## config.mk

```make
export PLATFORM = ihp-sg13g2
export DESIGN_NAME = alu181_serial_seq
export DESIGN_NICKNAME = d
export VERILOG_FILES = /design/src/rtl/alu181_serial_seq_pkg.sv /design/src/rtl/alu181_slice.sv /design/src/rtl/alu181_serial_seq.sv
export SDC_FILE = /design/constraint.sdc
export NUM_CORES = 1
export LEC_CHECK = 0
export ABC_AREA = 1
export BUFFER_PORTS_ARGS = -buffer_cell sg13g2_buf_2
export CORE_MARGIN = 20
export CORE_UTILIZATION = 41
export DETAILED_ROUTE_END_ITERATION = 16
export GPL_TIMING_DRIVEN = 0
export MAX_ROUTING_LAYER = Metal4
export SLEW_MARGIN = 15
export SYNTH_ARGS = -nofsm -noshare
export SYNTH_HDL_FRONTEND = slang
export SYNTH_HIERARCHICAL = 1
export SYNTH_SLANG_ARGS = --single-unit
```

## constraint.sdc

```tcl
create_clock -name clk -period 2.2 [get_ports clk]
set_input_delay 0.33 -clock clk [delete_from_list [all_inputs] [get_ports clk]]
set_output_delay 0.33 -clock clk [all_outputs]
set_load 0.01 [all_outputs]
```

## src/rtl/alu181_serial_seq_pkg.sv

```systemverilog
// rtl/alu181_serial_seq_pkg.sv - shared constants and state encoding for the slice-serial 74181 ALU
package alu181_serial_seq_pkg;

    // Common function select codes
    localparam logic [3:0] ALU_S_ADD   = 4'b1001;
    localparam logic [3:0] ALU_S_SUB   = 4'b0110;
    localparam logic [3:0] ALU_S_PASSA = 4'b0000;

    // Mode select
    localparam logic ALU_M_ARITH = 1'b0;
    localparam logic ALU_M_LOGIC = 1'b1;

    typedef enum logic {
        ST_IDLE = 1'b0,
        ST_RUN  = 1'b1
    } alu_state_t;

endpackage

```

## src/rtl/alu181_slice.sv

```systemverilog
// rtl/alu181_slice.sv - combinational SLICE-bit 74181 cell group with carry in/out
//   i_a, i_b : operand slice bits
//   i_s      : function select s[3:0]
//   i_m      : 0 = arithmetic, 1 = logic
//   i_cin    : carry into the slice LSB
//   o_f      : slice result bits
//   o_cout   : carry out of the slice MSB (0 in logic mode)
module alu181_slice
    import alu181_serial_seq_pkg::*;
#(
    parameter int SLICE = 4
) (
    input  logic [SLICE-1:0] i_a,
    input  logic [SLICE-1:0] i_b,
    input  logic [3:0]       i_s,
    input  logic             i_m,
    input  logic             i_cin,
    output logic [SLICE-1:0] o_f,
    output logic             o_cout
);

    logic [SLICE-1:0] w_x;
    logic [SLICE-1:0] w_y;
    logic [SLICE:0]   w_sum;

    assign w_x = i_a | (i_b & {SLICE{i_s[0]}}) | (~i_b & {SLICE{i_s[1]}});
    assign w_y = (i_a & ~i_b & {SLICE{i_s[2]}}) | (i_a & i_b & {SLICE{i_s[3]}});

    // One extra bit on the adder captures the slice carry out
    assign w_sum = {1'b0, w_x} + {1'b0, w_y} + {{SLICE{1'b0}}, i_cin};

    assign o_f    = (i_m == ALU_M_LOGIC) ? ~(w_x ^ w_y) : w_sum[SLICE-1:0];
    assign o_cout = (i_m == ALU_M_LOGIC) ? 1'b0 : w_sum[SLICE];

endmodule

```

## src/rtl/alu181_serial_seq.sv

```systemverilog
// rtl/alu181_serial_seq.sv - multi-cycle slice-serial 74181-style ALU with start/busy/done handshake
//   clk, rst   : clock (rising edge), asynchronous active-high reset
//   start      : request, sampled only while busy=0
//   a, b       : operands; s : function select; m : mode; cin : carry in
//   f, cout, eq: registered result, MSB carry out, all-ones flag
//   busy, done : operation in progress, one-cycle completion pulse
module alu181_serial_seq
    import alu181_serial_seq_pkg::*;
#(
    parameter int WIDTH = 16,
    parameter int SLICE = 4
) (
    input  logic             clk,
    input  logic             rst,
    input  logic             start,
    input  logic [WIDTH-1:0] a,
    input  logic [WIDTH-1:0] b,
    input  logic [3:0]       s,
    input  logic             m,
    input  logic             cin,
    output logic [WIDTH-1:0] f,
    output logic             cout,
    output logic             eq,
    output logic             busy,
    output logic             done
);

    localparam int N     = WIDTH / SLICE;
    localparam int CNT_W = (N > 1) ? $clog2(N) : 1;

    // The result shift register holds only the slices not yet final, so at
    // least two slices are needed for it to have a nonzero width.
    generate
        if ((WIDTH % SLICE) != 0 || WIDTH <= SLICE) begin : g_bad_params
            $error("alu181_serial_seq: WIDTH must be a multiple of SLICE and larger than SLICE");
        end
    endgenerate

    alu_state_t             r_state;
    alu_state_t             w_state_next;
    logic                   w_accept;
    logic                   w_last;

    logic [CNT_W-1:0]       r_cnt;
    logic [WIDTH-1:0]       r_a;
    logic [WIDTH-1:0]       r_b;
    logic [3:0]             r_s;
    logic                   r_m;
    logic                   r_carry;
    logic [WIDTH-SLICE-1:0] r_acc;

    logic [WIDTH-1:0]       r_f;
    logic                   r_cout;
    logic                   r_eq;
    logic                   r_busy;
    logic                   r_done;

    logic [SLICE-1:0]       w_slice_f;
    logic                   w_slice_cout;
    logic [WIDTH-1:0]       w_acc_next;

    // Operand registers shift right each slice, so the slice always sees bits [SLICE-1:0]
    alu181_slice #(.SLICE(SLICE)) u_slice (
        .i_a    (r_a[SLICE-1:0]),
        .i_b    (r_b[SLICE-1:0]),
        .i_s    (r_s),
        .i_m    (r_m),
        .i_cin  (r_carry),
        .o_f    (w_slice_f),
        .o_cout (w_slice_cout)
    );

    // New slice enters at the top; after N slices the LSB slice has reached bit 0
    assign w_acc_next = {w_slice_f, r_acc};

    always_ff @(posedge clk or posedge rst) begin
        if (rst) begin
            r_state <= ST_IDLE;
        end else begin
            r_state <= w_state_next;
        end
    end

    always_comb begin
        w_state_next = r_state;
        w_accept     = 1'b0;
        w_last       = 1'b0;
        case (r_state)
            ST_IDLE: begin
                if (start) begin
                    w_accept     = 1'b1;
                    w_state_next = ST_RUN;
                end
            end
            ST_RUN: begin
                if (r_cnt == CNT_W'(N - 1)) begin
                    w_last       = 1'b1;
                    w_state_next = ST_IDLE;
                end
            end
            default: w_state_next = ST_IDLE;
        endcase
    end

    always_ff @(posedge clk or posedge rst) begin
        if (rst) begin
            r_cnt   <= '0;
            r_a     <= '0;
            r_b     <= '0;
            r_s     <= '0;
            r_m     <= 1'b0;
            r_carry <= 1'b0;
            r_acc   <= '0;
            r_f     <= '0;
            r_cout  <= 1'b0;
            r_eq    <= 1'b0;
            r_busy  <= 1'b0;
            r_done  <= 1'b0;
        end else begin
            r_done <= 1'b0;
            if (w_accept) begin
                r_a     <= a;
                r_b     <= b;
                r_s     <= s;
                r_m     <= m;
                r_carry <= cin;
                r_cnt   <= '0;
                r_busy  <= 1'b1;
            end else if (r_state == ST_RUN) begin
                r_a     <= r_a >> SLICE;
                r_b     <= r_b >> SLICE;
                r_acc   <= w_acc_next[WIDTH-1:SLICE];
                r_carry <= w_slice_cout;
                r_cnt   <= r_cnt + CNT_W'(1);
                if (w_last) begin
                    r_f    <= w_acc_next;
                    r_cout <= w_slice_cout;
                    r_eq   <= &w_acc_next;
                    r_done <= 1'b1;
                    r_busy <= 1'b0;
                end
            end
        end
    end

    assign f    = r_f;
    assign cout = r_cout;
    assign eq   = r_eq;
    assign busy = r_busy;
    assign done = r_done;

endmodule
```

## After elaboration in Yosys (flattened, before gate mapping)

Cells that the tools add are included.

- Flip-flop bits (word level): 73
- Bits of input ports: 41
- Output and inout port bits: 20
- Word-level logic and storage cells: 59

- Add/sub/neg operators: 3
- Eq/ne operators: 1
- Multiplexer cells: 22
- Bitwise operators: 14
- Reduce and logical (&&, ||, !) cells: 6

Operators with widths:

| operator | count |
|---|---|
| 16-bit 2-to-1 mux | 4 |
| 4-bit AND | 6 |
| 16-bit AND reduction | 1 |
| 1-bit 2-to-1 mux | 14 |
| 4-bit OR | 3 |
| 4-bit inverter | 2 |
| 4-bit by 4-bit adder with 5-bit output | 1 |
| 5-bit by 1-bit adder with 5-bit output | 1 |
| 2-bit 2-to-1 mux | 2 |
| 4-bit 2-to-1 mux | 1 |
| 2-bit AND reduction | 2 |
| 2-bit nonzero test | 2 |
| 4-bit XOR | 1 |
| 3-bit AND reduction | 1 |
| 2-bit by 1-bit adder with 2-bit output, second input constant | 1 |
| 2-bit equality test, second input constant | 1 |
| 1-bit inverter | 2 |
| 1-bit case mux with 2 select lines | 1 |

## Depth between registers and ports, before layout

Gate-level depths: netlist of run 1.

- Word-level depth: 9
- Depth in mapped cells: 16
- Gate-level depth less buffers: 16

## By module

The synthesis of run 1 kept the hierarchy.

By module, submodules not included:

| module | instances | cells each | area each (sq um) | sequential area each (sq um) |
|---|---|---|---|---|
| alu181_serial_seq | 1 | 313 | 5635.5 | 3576.2 |
| alu181_slice | 1 | 45 | 404.6 | 0.0 |

## Least setup slack after synthesis of run 1

OpenSTA, ideal clock, no wires.

- Kind: register to register
- Start: reg r_b[0]
- End: reg r_eq (netlist: eq)
- Setup time: 0.117 ns
- Arrival time: 1.045 ns
- Data required time: 2.083 ns
- Setup slack: 1.039 ns
- Cell stages (with the launch flop): 17
- Path buffers: 0
- Period minus slack after synthesis: 1.161 ns
- Cells stage by stage: dfrbpq_1 -> inv_4 -> nand2_2 -> nand3_1 -> nand2_1 -> nand2_2 -> nand2_2 -> nand2_2 -> nand2_2 -> nand3_1 -> xnor2_1 -> nand2_1 -> nor2_1 -> nand2_1 -> nor2b_1 -> nand2_1 -> nand2_1

- Cells in the longest elaborated chain, start to end: 8
- Elaborated cells on any way between the ends: 16
- Classes of those cells: add/sub: 2; mux: 1; bitwise: 12; reduce/logical: 1

RTL lines:

| element | RTL line | text |
|---|---|---|
| from (decl) | alu181_serial_seq.sv:46 | `logic [WIDTH-1:0] r_b;` |
| from (signal assigned) | alu181_serial_seq.sv:131 | `r_b <= r_b >> SLICE;` |
| 4-bit inverter | alu181_slice.sv:26, alu181_slice.sv:27 |  |
| 4-bit AND (2 in series) | alu181_slice.sv:27 | `assign w_y = (i_a & ~i_b & {SLICE{i_s[2]}}) \| (i_a & i_b & {SLICE{i_s[3]}});` |
| 4-bit OR | alu181_slice.sv:27 |  |
| 4-bit by 4-bit adder with 5-bit output (*) | alu181_slice.sv:30 | `assign w_sum = {1'b0, w_x} + {1'b0, w_y} + {{SLICE{1'b0}}, i_cin};` |
| 5-bit by 1-bit adder with 5-bit output (*) | alu181_slice.sv:30 |  |
| 4-bit 2-to-1 mux (*) | alu181_slice.sv:32 | `assign o_f = (i_m == ALU_M_LOGIC) ? ~(w_x ^ w_y) : w_sum[SLICE-1:0];` |
| named net w_slice_f[3] | alu181_serial_seq.sv:58 | `logic [SLICE-1:0] w_slice_f;` |
| 16-bit AND reduction (*) | alu181_serial_seq.sv:138 | `r_eq <= &w_acc_next;` |
| to (signal assigned) | alu181_serial_seq.sv:138 |  |
| to (decl) | alu181_serial_seq.sv:54 | `logic r_eq;` |

The timed path passes the listed nets; every way through them passes the cells marked *.
A chain may end at the register's enable or synchronous reset.

## Final worst setup path of run 1

Same ends and word-level chain as after synthesis.

==> results_dict.tcl, run 1 <==
set metrics [dict create \
    hpwl_mm 8.865 \
    synth.mux.area_fraction_pct 3.004 \
    cts_hold_buffers 0 \
    crit_fanout 3 \
    synth-simple-area-share_pct 22.29 \
    wirelength_mm 11.25 \
    area_delta_synth_final_pct 19.26 \
    grt_pass1_vias 2873 \
    wire_per_inst_um 24.03 \
    synth-seq-area-share_pct 59.21 \
    nets 504 \
    finalCriticalPeriod_ps 1371 \
    fin_area_mm2 0.007203 \
    drive_above_1_share_pct 21.37 \
    drv_fanout 1 \
    placed_area_mm2 0.006773 \
    finalPower_w 0.004892 \
    die_w_um 161.4 \
    synth_compound_area_share_pct 7.449 \
    grt_pass1_wl_mm 18.27 \
    clk_pin_slew_ps 30 \
    cts_resized 0 \
    synth-xor-area-share_pct 0.9613 \
    hold_path.class "primary input to register" \
    synth_top_area_share_pct 59.21 \
    clock_latency_ps 330 \
    setup-tns-final_ps 0 \
    drt_iter0_markers 73 \
    synth-seq-cells 73 \
    cap_violations 0 \
    synth_area_leaders "dfrbpq_1 (59%), nand2_1 (15%), o21ai_1 (6.0%)" \
    grt_remaining_overflow 0 \
    antenna_found_initial 0 \
    crit_type "register to register" \
    htreeDepth 4 \
    start_kind "register" \
    ios 61 \
    hold_viol 0 \
    rsz0062_at_grt "no" \
    fin_skew_ps 3.083 \
    syn_area_mm2 0.006040 \
    dr.pass1.iters 4 \
    synth_cells 358 \
    rows 31 \
    arrival_ps 1590 \
    cts_tree "done" \
    synth_comb_area_leader "simple AND/OR/NAND/NOR gates" \
    fin_crit_sh_pct 62.30 \
    final_antenna_net_count 0 \
    portBuffers 60 \
    routed_via_density 5.451 \
    syn_avg_cell_area_um2 16.87 \
    route.detailed.drc 0 \
    outcome "finished, violations left" \
    finalSetupViolCount 0 \
    required_ps 2420 \
    route.vias.total 2551 \
    max_freq_ghz 0.7296 \
    yosys_warnings 4 \
    final_common_cell "nand2_1" \
    taps 0 \
    yosys.area.top_type "dfrbpq_1" \
    root_buffer "buf_4" \
    numCtsBuffers 17 \
    syn_nets 399 \
    grt_max_degree 17 \
    post-cts-setup-buffers 0 \
    start_util_pct 42.61 \
    clk_path_buf_depth 2 \
    max_slew_margin_pct 89.64 \
    slew_violations 0 \
    grt_use_total_pct 8.801 \
    end_kind "register" \
    p_leak_nw 469.1 \
    place.gp.congestion 0.6123 \
    cts.sinks 73 \
    most-common-layout-cells "nand2_1 (128), dfrbpq_1 (73), buf_2 (63)" \
    ir_drop_mv 8.203 \
    die_h_um 161.4 \
    antenna_cells 0 \
    ys_types 22 \
    power_per_cell_area_mw_per_mm2 679.2 \
    core_area_mm2 0.01417 \
    fin_util_pct 50.82 \
    tightestPinTransition_ps 259.9 \
    violations "fanout limit" \
    die_area_mm2 0.02604 \
]
[sequential cells by signal (all words and copies together) (netlist names)]
register / count
r_cnt: 2
r_m: 1
r_b: 16
busy: 1
cout: 1
r_state: 1
eq: 1
f: 16
done: 1
r_acc: 12
r_carry: 1
r_s: 4
r_a: 16
[worst max-delay path, stage by stage (launching register included)]
cell      delay (ps)
dfrbpq_1         230
inv_4             50
nand2_2           30
nand3_1           90
nand2_1           60
nand2_2           60
nand2_2           40
nand2_2           50
nand2_2           40
nand3_1           80
xnor2_1          150
nand2_1           80
nor2_1            70
nand2_1           60
nor2b_1           70
nand2_1           60
nand2_1           40
[Yosys cell counts]
cell type	instances
mux2_1	10
a21oi_1	7
a22oi_1	1
dfrbpq_1	73
xor2_1	3
nor2_2	1
nand2_2	6
nand4_1	1
buf_1	5
nor2_1	8
inv_2	2
inv_4	3
inv_1	27
buf_4	2
buf_2	3
nor2b_1	2
buf_8	6
nand3_1	28
a21o_1	1
xnor2_1	1
o21ai_1	40
nand2_1	128
[stage by stage]
step / hold WS [ps] / cells / worst slack (ps)
after floorplan: 266.9 / 358 / 391.0
after global placement: 275.6 / 418 / -135.9
after detailed placement: 280.5 / 444 / 815.2
after CTS: 155.5 / 468 / 836.6
after global routing: 141.8 / 468 / 721.2
final: 169.0 / 468 / 829.4
[cells by family after synthesis]
kind of cell | count (synthesis)
AOI/OAI and AO/OA | 49
xor gates and xnor gates | 4
buffers and inverters | 48
DFF | 73
muxes | 10
and+or+nand+nor | 174
[final timing paths]
| path | startpoint | endpoint | slack, ps | cells after the start |
|---|---|---|---|---|
| max in group asynchronous | rst | r_a[0]$_DFFE_PP0P_ | 1210 | 5 |
| worst min register to register | r_b[12]$_DFFE_PP0P_ | r_b[12]$_DFFE_PP0P_ | 290 | 2 |
| worst min-delay path | a[13] | r_a[13]$_DFFE_PP0P_ | 170 | 3 |
| min in group asynchronous | rst | r_acc[11]$_DFFE_PP0P_ | 410 | 3 |
| worst max register to register | r_b[0]$_DFFE_PP0P_ | eq$_DFFE_PP0P_ | 830 | 16 |
| worst max-delay path | r_b[0]$_DFFE_PP0P_ | eq$_DFFE_PP0P_ | 830 | 16 |
[routing by layer]
layer | up-vias | track usage [%] | routed length [um]
Metal1 | 1419 | - | -
Metal5 | - | - | 0
Metal4 | 0 | 0 | 79
Metal3 | 26 | 10.34 | 5155
Metal2 | 1106 | 15.59 | 6011
[area by class of cell]
| type | instances | area [um2] |
|---|---|---|
| timing repair buffer | 86 | 733.0 |
| fill | 856 | 6971 |
| multi-input combinational | 237 | 2036 |
| clock inverter | 7 | 38.10 |
| buffer | 16 | 234.1 |
| inverter | 32 | 194.1 |
| clock buffer | 17 | 391.9 |
| sequential | 73 | 3576 |
[where the power goes]
part           internal, W  switching, W
sequential         0.00253      0.000207
clock             0.000557      0.000358
combinational     0.000544      0.000692
total              0.00364       0.00126
(Power assumes the default switching activity.)
==> run 2: changes to the inputs <==
clock period = 1.4 ns   (was 2.2 ns; I/O delays follow)
==> run 2 against run 1 <==
Effect of this change:
- the flow still finishes with violations (fanout limit)
- utilization is 0.23 points higher
- die area stayed put
- maximum frequency is 7.9% higher
- combinational power is 60% higher
- highest routed layer unchanged
==> results_dict.tcl, run 2 (synthesis gave the netlist of run 1 again) <==
set metrics [dict create \
    power_per_cell_area_mw_per_mm2 1072 \
    drive_above_1_share_pct 22.29 \
    pre_cts_slack_ps 47.98 \
    rsz0062_at_grt "yes" \
    grt_pass1_wl_mm 17.75 \
    drt-metal2-wl_mm 6.101 \
    outcome "finished, violations left" \
    grt_pass1_vias 2755 \
    finalSetupViolCount 0 \
    most-common-layout-cells "nand2_1 (127), dfrbpq_1 (70), buf_2 (63)" \
    route.detailed.drc 0 \
    wirelength_mm 11.35 \
    finalCriticalPeriod_ps 1270 \
    cts.sinks 73 \
    drt_iter0_markers 95 \
    cp_top_family "simple AND/OR/NAND/NOR gates" \
    route.vias.total 2550 \
    n_fill_cell 848 \
    antenna_found_initial 0 \
    rows 31 \
    taps 0 \
    die_area_mm2 0.02604 \
    multi_input_area_mm2 0.002039 \
    slowest_delay_ps 210 \
    place.gp.congestion 0.6213 \
    violations "fanout limit" \
    fin_ws_ps 129.7 \
    core_area_mm2 0.01417 \
    seq_area_mm2 0.003582 \
    wire_per_inst_um 24.09 \
    grt_remaining_overflow 0 \
    clk_pin_slew_ps 30 \
    max_freq_ghz 0.7872 \
    root_buffer "buf_4" \
    clk_path_buf_depth 2 \
    grt_use_total_pct 8.595 \
    end_kind "register" \
    final_common_cell "nand2_1" \
    htreeDepth 4 \
    hpwl_mm 8.968 \
    p_leak_nw 470.6 \
    grt_max_degree 17 \
    fin_skew_ps 4.988 \
    slew_violations 0 \
    final_antenna_net_count 0 \
    antenna_cells 0 \
    hold_viol 0 \
    crit_buf_inv 1 \
    crit_type "register to register" \
    area_delta_synth_final_pct 19.80 \
    clock_latency_ps 330 \
    cpMaxStageDelayCell "dfrbpq_2" \
    crit_fanout 3 \
    setup-tns-final_ps 0 \
    nets 507 \
    ios 61 \
    die_h_um 161.4 \
    drv_fanout 1 \
    cts_tree "done" \
    cap_violations 0 \
    wl_metal4_um 168 \
    fin_crit_sh_pct 90.74 \
    portBuffers 60 \
    start_util_pct 42.61 \
    arrival_ps 1490 \
    dr.pass1.iters 4 \
    die_w_um 161.4 \
    hold_path.class "primary input to register" \
    start_kind "register" \
    routed_via_density 5.414 \
    required_ps 1620 \
    numCtsBuffers 17 \
    cts_hold_buffers 0 \
    tightestPinTransition_ps 236.0 \
    path_cells "inv_4, nand2_2, nand3_1, nand2_1, nand2_2, nand2_2, nand2_2, nand2_2, nand3_1, xnor2_1, nand2_1, nor2_1, nand2_1, nor2b_1, nand2_1, nand2_1" \
    wl_metal3_mm 5.079 \
    max_slew_margin_pct 90.59 \
    ir_drop_mv 17.46 \
]
run 2: layout make-up:
class | count | area share [%]
repair buffers | 89 | 10.43
plain buffers | 16 | 3.235
inverters | 32 | 2.708
flip-flops and latches | 73 | 49.50
clock buffers | 17 | 5.416
multi-input cells | 237 | 28.18
clock inverters | 7 | 0.5266
run 2: worst paths after layout:
path                                startpoint                   end  slack, ps  cells after the start
setup / recovery            r_b[0]$_DFFE_PP0P_        eq$_DFFE_PP0P_        130                     16
hold / removal                           a[14]   r_a[14]$_DFFE_PP0P_         40                      3
setup reg to reg            r_b[0]$_DFFE_PP0P_        eq$_DFFE_PP0P_        130                     16
hold reg to reg            r_a[14]$_DFFE_PP0P_   r_a[14]$_DFFE_PP0P_        290                      2
max in group asynchronous                  rst   r_a[11]$_DFFE_PP0P_        520                      5
min in group asynchronous                  rst  r_acc[5]$_DFFE_PP0P_        250                      3
run 2: routing by layer:
layer	track usage (%)	up-vias	part of all wire (%)
Metal1	-	1418	-
Metal2	15.71	1103	54
Metal3	9.727	29	45
Metal4	0	0	1.5
Metal5	-	-	0
run 2: tightest hold or removal path: stages:
cell and delay [ps]:
buf_2 60, inv_1 30, o21ai_1 50
run 2: metrics by stage:
| stage | utilization (%) | hold WS [ps] | power (W) | cells | cell area (um2) |
|---|---|---|---|---|---|
| finish | 51.05 | 44.73 | 0.007755 | 471 | 7236 |
| global route | 51.05 | 15.37 | 0.008168 | 471 | 7236 |
| CTS | 50.78 | 32.77 | 0.007749 | 467 | 7198 |
| detailed placement | 47.75 | 281.2 | 0.006299 | 443 | 6768 |
| global placement | 46.47 | 276.4 | 0.006157 | 418 | 6586 |
| floorplan | - | 266.9 | 0.005586 | 358 | 6042 |
run 2: report_power, final:
part / switching [W] / internal (W)
logic: 0.00110 / 0.000889
registers: 0.000330 / 0.00399
clock network: 0.000567 / 0.000875
total: 0.00200 / 0.00575
run 2: repair_timing:
action	in CTS	in global routing
setup buffers	0	4
gates resized for setup	0	4
setup endpoints to repair	0	1
==> run 3: changes to the inputs <==
CORE_UTILIZATION = 35   (was 41)
==> run 3 against run 2 <==
Effect of this change:
- the flow still finishes with violations (fanout limit)
- hold slack worse by 3.2 ps
- total power up 0.80%
- cell count up 1.1%
- die area up 13%
- sequential power about the same
- clock power about the same
- maximum frequency down 3.0%
- critical path depth unchanged
- routed wire length up 3.4%
- largest cell class unchanged
- largest power group unchanged
==> results_dict.tcl, run 3 (synthesis gave the netlist of run 1 again) <==
set metrics [dict create \
    nets 512 \
    p_int_w 0.005783 \
    hpwl_mm 9.115 \
    route.detailed.drc 0 \
    grt_pass1_vias 2843 \
    most-common-layout-cells "nand2_1 (127), dfrbpq_1 (69), buf_2 (63)" \
    cap_violations 0 \
    final_common_cell "nand2_1" \
    finalCriticalPeriod_ps 1310 \
    drive_above_1_share_pct 22.27 \
    cp.depth 16 \
    route.vias.total 2672 \
    p_comb_share_pct 26.1 \
    antenna_found_initial 0 \
    hold_path.class "primary input to register" \
    wirelength_mm 11.73 \
    fin_cells 476 \
    dr.pass1.iters 4 \
    fin_area_mm2 0.007274 \
    grt_max_degree 17 \
    grt_use_total_pct 7.905 \
    fin_skew_ps 4.212 \
    clkPwrFrac_pct 18.6 \
    net-switching-power_w 0.002033 \
    holdPathStages 3 \
    fin_ws_ps 90.25 \
    end_kind "register" \
    wire_per_inst_um 24.64 \
    path_cells "inv_4, nand2_2, nand3_1, nand2_1, nand2_2, nand2_2, nand2_2, nand2_2, nand3_1, xnor2_1, nand2_1, nor2_1, nand2_1, nor2b_1, nand2_1, nand2_1" \
    p_leak_nw 634.2 \
    power_per_cell_area_mw_per_mm2 1075 \
    max_freq_ghz 0.7635 \
    clk_path_buf_depth 2 \
    die_w_um 171.4 \
    slew_violations 0 \
    p_sw_share_pct 26.01 \
    outcome "finished, violations left" \
    antenna_cells 0 \
    required_ps 1620 \
    hold_ws_ps 41.53 \
    cp_top_family "simple AND/OR/NAND/NOR gates" \
    fin_crit_sh_pct 93.55 \
    finalPower_w 0.007817 \
    drt_iter0_markers 93 \
    violations "fanout limit" \
    grt_remaining_overflow 0 \
    grt_pass1_wl_mm 18.34 \
    drt-metal2-wl_mm 6.242 \
    ir_drop_mv 8.290 \
    taps 0 \
    slowest_delay_ps 200 \
    clk_pin_slew_ps 30 \
    area_delta_synth_final_pct 20.43 \
    pre_cts_slack_ps 23.47 \
    place_inst 444 \
    root_buffer "buf_4" \
    finalSetupViolCount 0 \
    wl_metal4_um 250 \
    max_slew_margin_pct 90.04 \
    ios 61 \
    hold_viol 0 \
    crit_type "register to register" \
    drv_fanout 1 \
    routed_via_density 5.613 \
    die_h_um 171.4 \
    wl_metal3_mm 5.238 \
    htreeDepth 4 \
    clock_latency_ps 340 \
    place.gp.congestion 0.6214 \
    start_util_pct 35.87 \
    crit_buf_inv 1 \
    cts.sinks 73 \
    placed_area_mm2 0.006775 \
    ff2ff_path_depth 16 \
    cpMaxStageDelayCell "dfrbpq_2" \
    core_area_mm2 0.01684 \
    arrival_ps 1530 \
    tightestPinTransition_ps 249.8 \
    final_antenna_net_count 0 \
    numCtsBuffers 17 \
    cts_tree "done" \
    portBuffers 60 \
    die_area_mm2 0.02937 \
    crit_fanout 3 \
    start_kind "register" \
    n_fill_cell 1058 \
    rows 34 \
    seqPwrFrac_pct 55.3 \
]
[run 3: worst paths after layout]
| check | start | end | slack (ps) |
|---|---|---|---|
| worst max-delay path | r_b[0]$_DFFE_PP0P_ | eq$_DFFE_PP0P_ | 90 |
| worst min-delay path | b[12] | r_b[12]$_DFFE_PP0P_ | 40 |
| worst max register to register | r_b[0]$_DFFE_PP0P_ | eq$_DFFE_PP0P_ | 90 |
| worst min register to register | r_b[12]$_DFFE_PP0P_ | r_b[12]$_DFFE_PP0P_ | 290 |
| max in group asynchronous | rst | r_b[3]$_DFFE_PP0P_ | 510 |
| min in group asynchronous | rst | r_acc[5]$_DFFE_PP0P_ | 290 |
[run 3: routing by layer]
metal / track usage (%) / part of all wire [%] / up-vias
Metal5: - / 0 / -
Metal4: 0.1259 / 2.1 / 0
Metal3: 8.941 / 45 / 53
Metal2: 14.33 / 53 / 1186
Metal1: - / - / 1433
[run 3: worst register-to-register path, stage delays in order (launching register included)]
cell	delay, ps
dfrbpq_2	200
inv_4	30
nand2_2	30
nand3_1	90
nand2_1	60
nand2_2	60
nand2_2	40
nand2_2	60
nand2_2	40
nand3_1	90
xnor2_1	120
nand2_1	70
nor2_1	60
nand2_1	60
nor2b_1	80
nand2_1	70
nand2_1	40
[run 3: area by class of cell]
cell class / count / area [um2] / share of cell area [%]
sequential: 73 / 3583 / 49.26
multi-input combinational: 237 / 2039 / 28.04
timing repair buffer: 94 / 791.1 / 10.88
buffer: 16 / 234.1 / 3.218
clock buffer: 17 / 391.9 / 5.388
inverter: 32 / 196.0 / 2.694
clock inverter: 7 / 38.10 / 0.5238
[run 3: metrics by stage]
| stage | utilization [%] | setup TNS [ps] |
|---|---|---|
| after floorplan | - | 0 |
| final | 43.19 | 0 |
| after detailed placement | 40.23 | 0 |
| after global placement | 39.11 | 0 |
| after global routing | 43.19 | -8.109 |
| after CTS | 42.78 | 0 |
[run 3: power groups by stage]
stage | sequential (W) | clock (W) | combinational, W
after global placement | 0.00433 | 0 | 0.00183
after floorplan | 0.00430 | 0 | 0.00129
after CTS | 0.00432 | 0.00148 | 0.00196
final | 0.00432 | 0.00145 | 0.00204
after detailed placement | 0.00435 | 0 | 0.00195
after global routing | 0.00439 | 0.00156 | 0.00228
[run 3: repair_timing]
action | CTS | global route
gates resized for setup | 0 | 5
setup endpoints to repair | 0 | 1
setup buffers | 0 | 8
hold buffers | 0 | 0
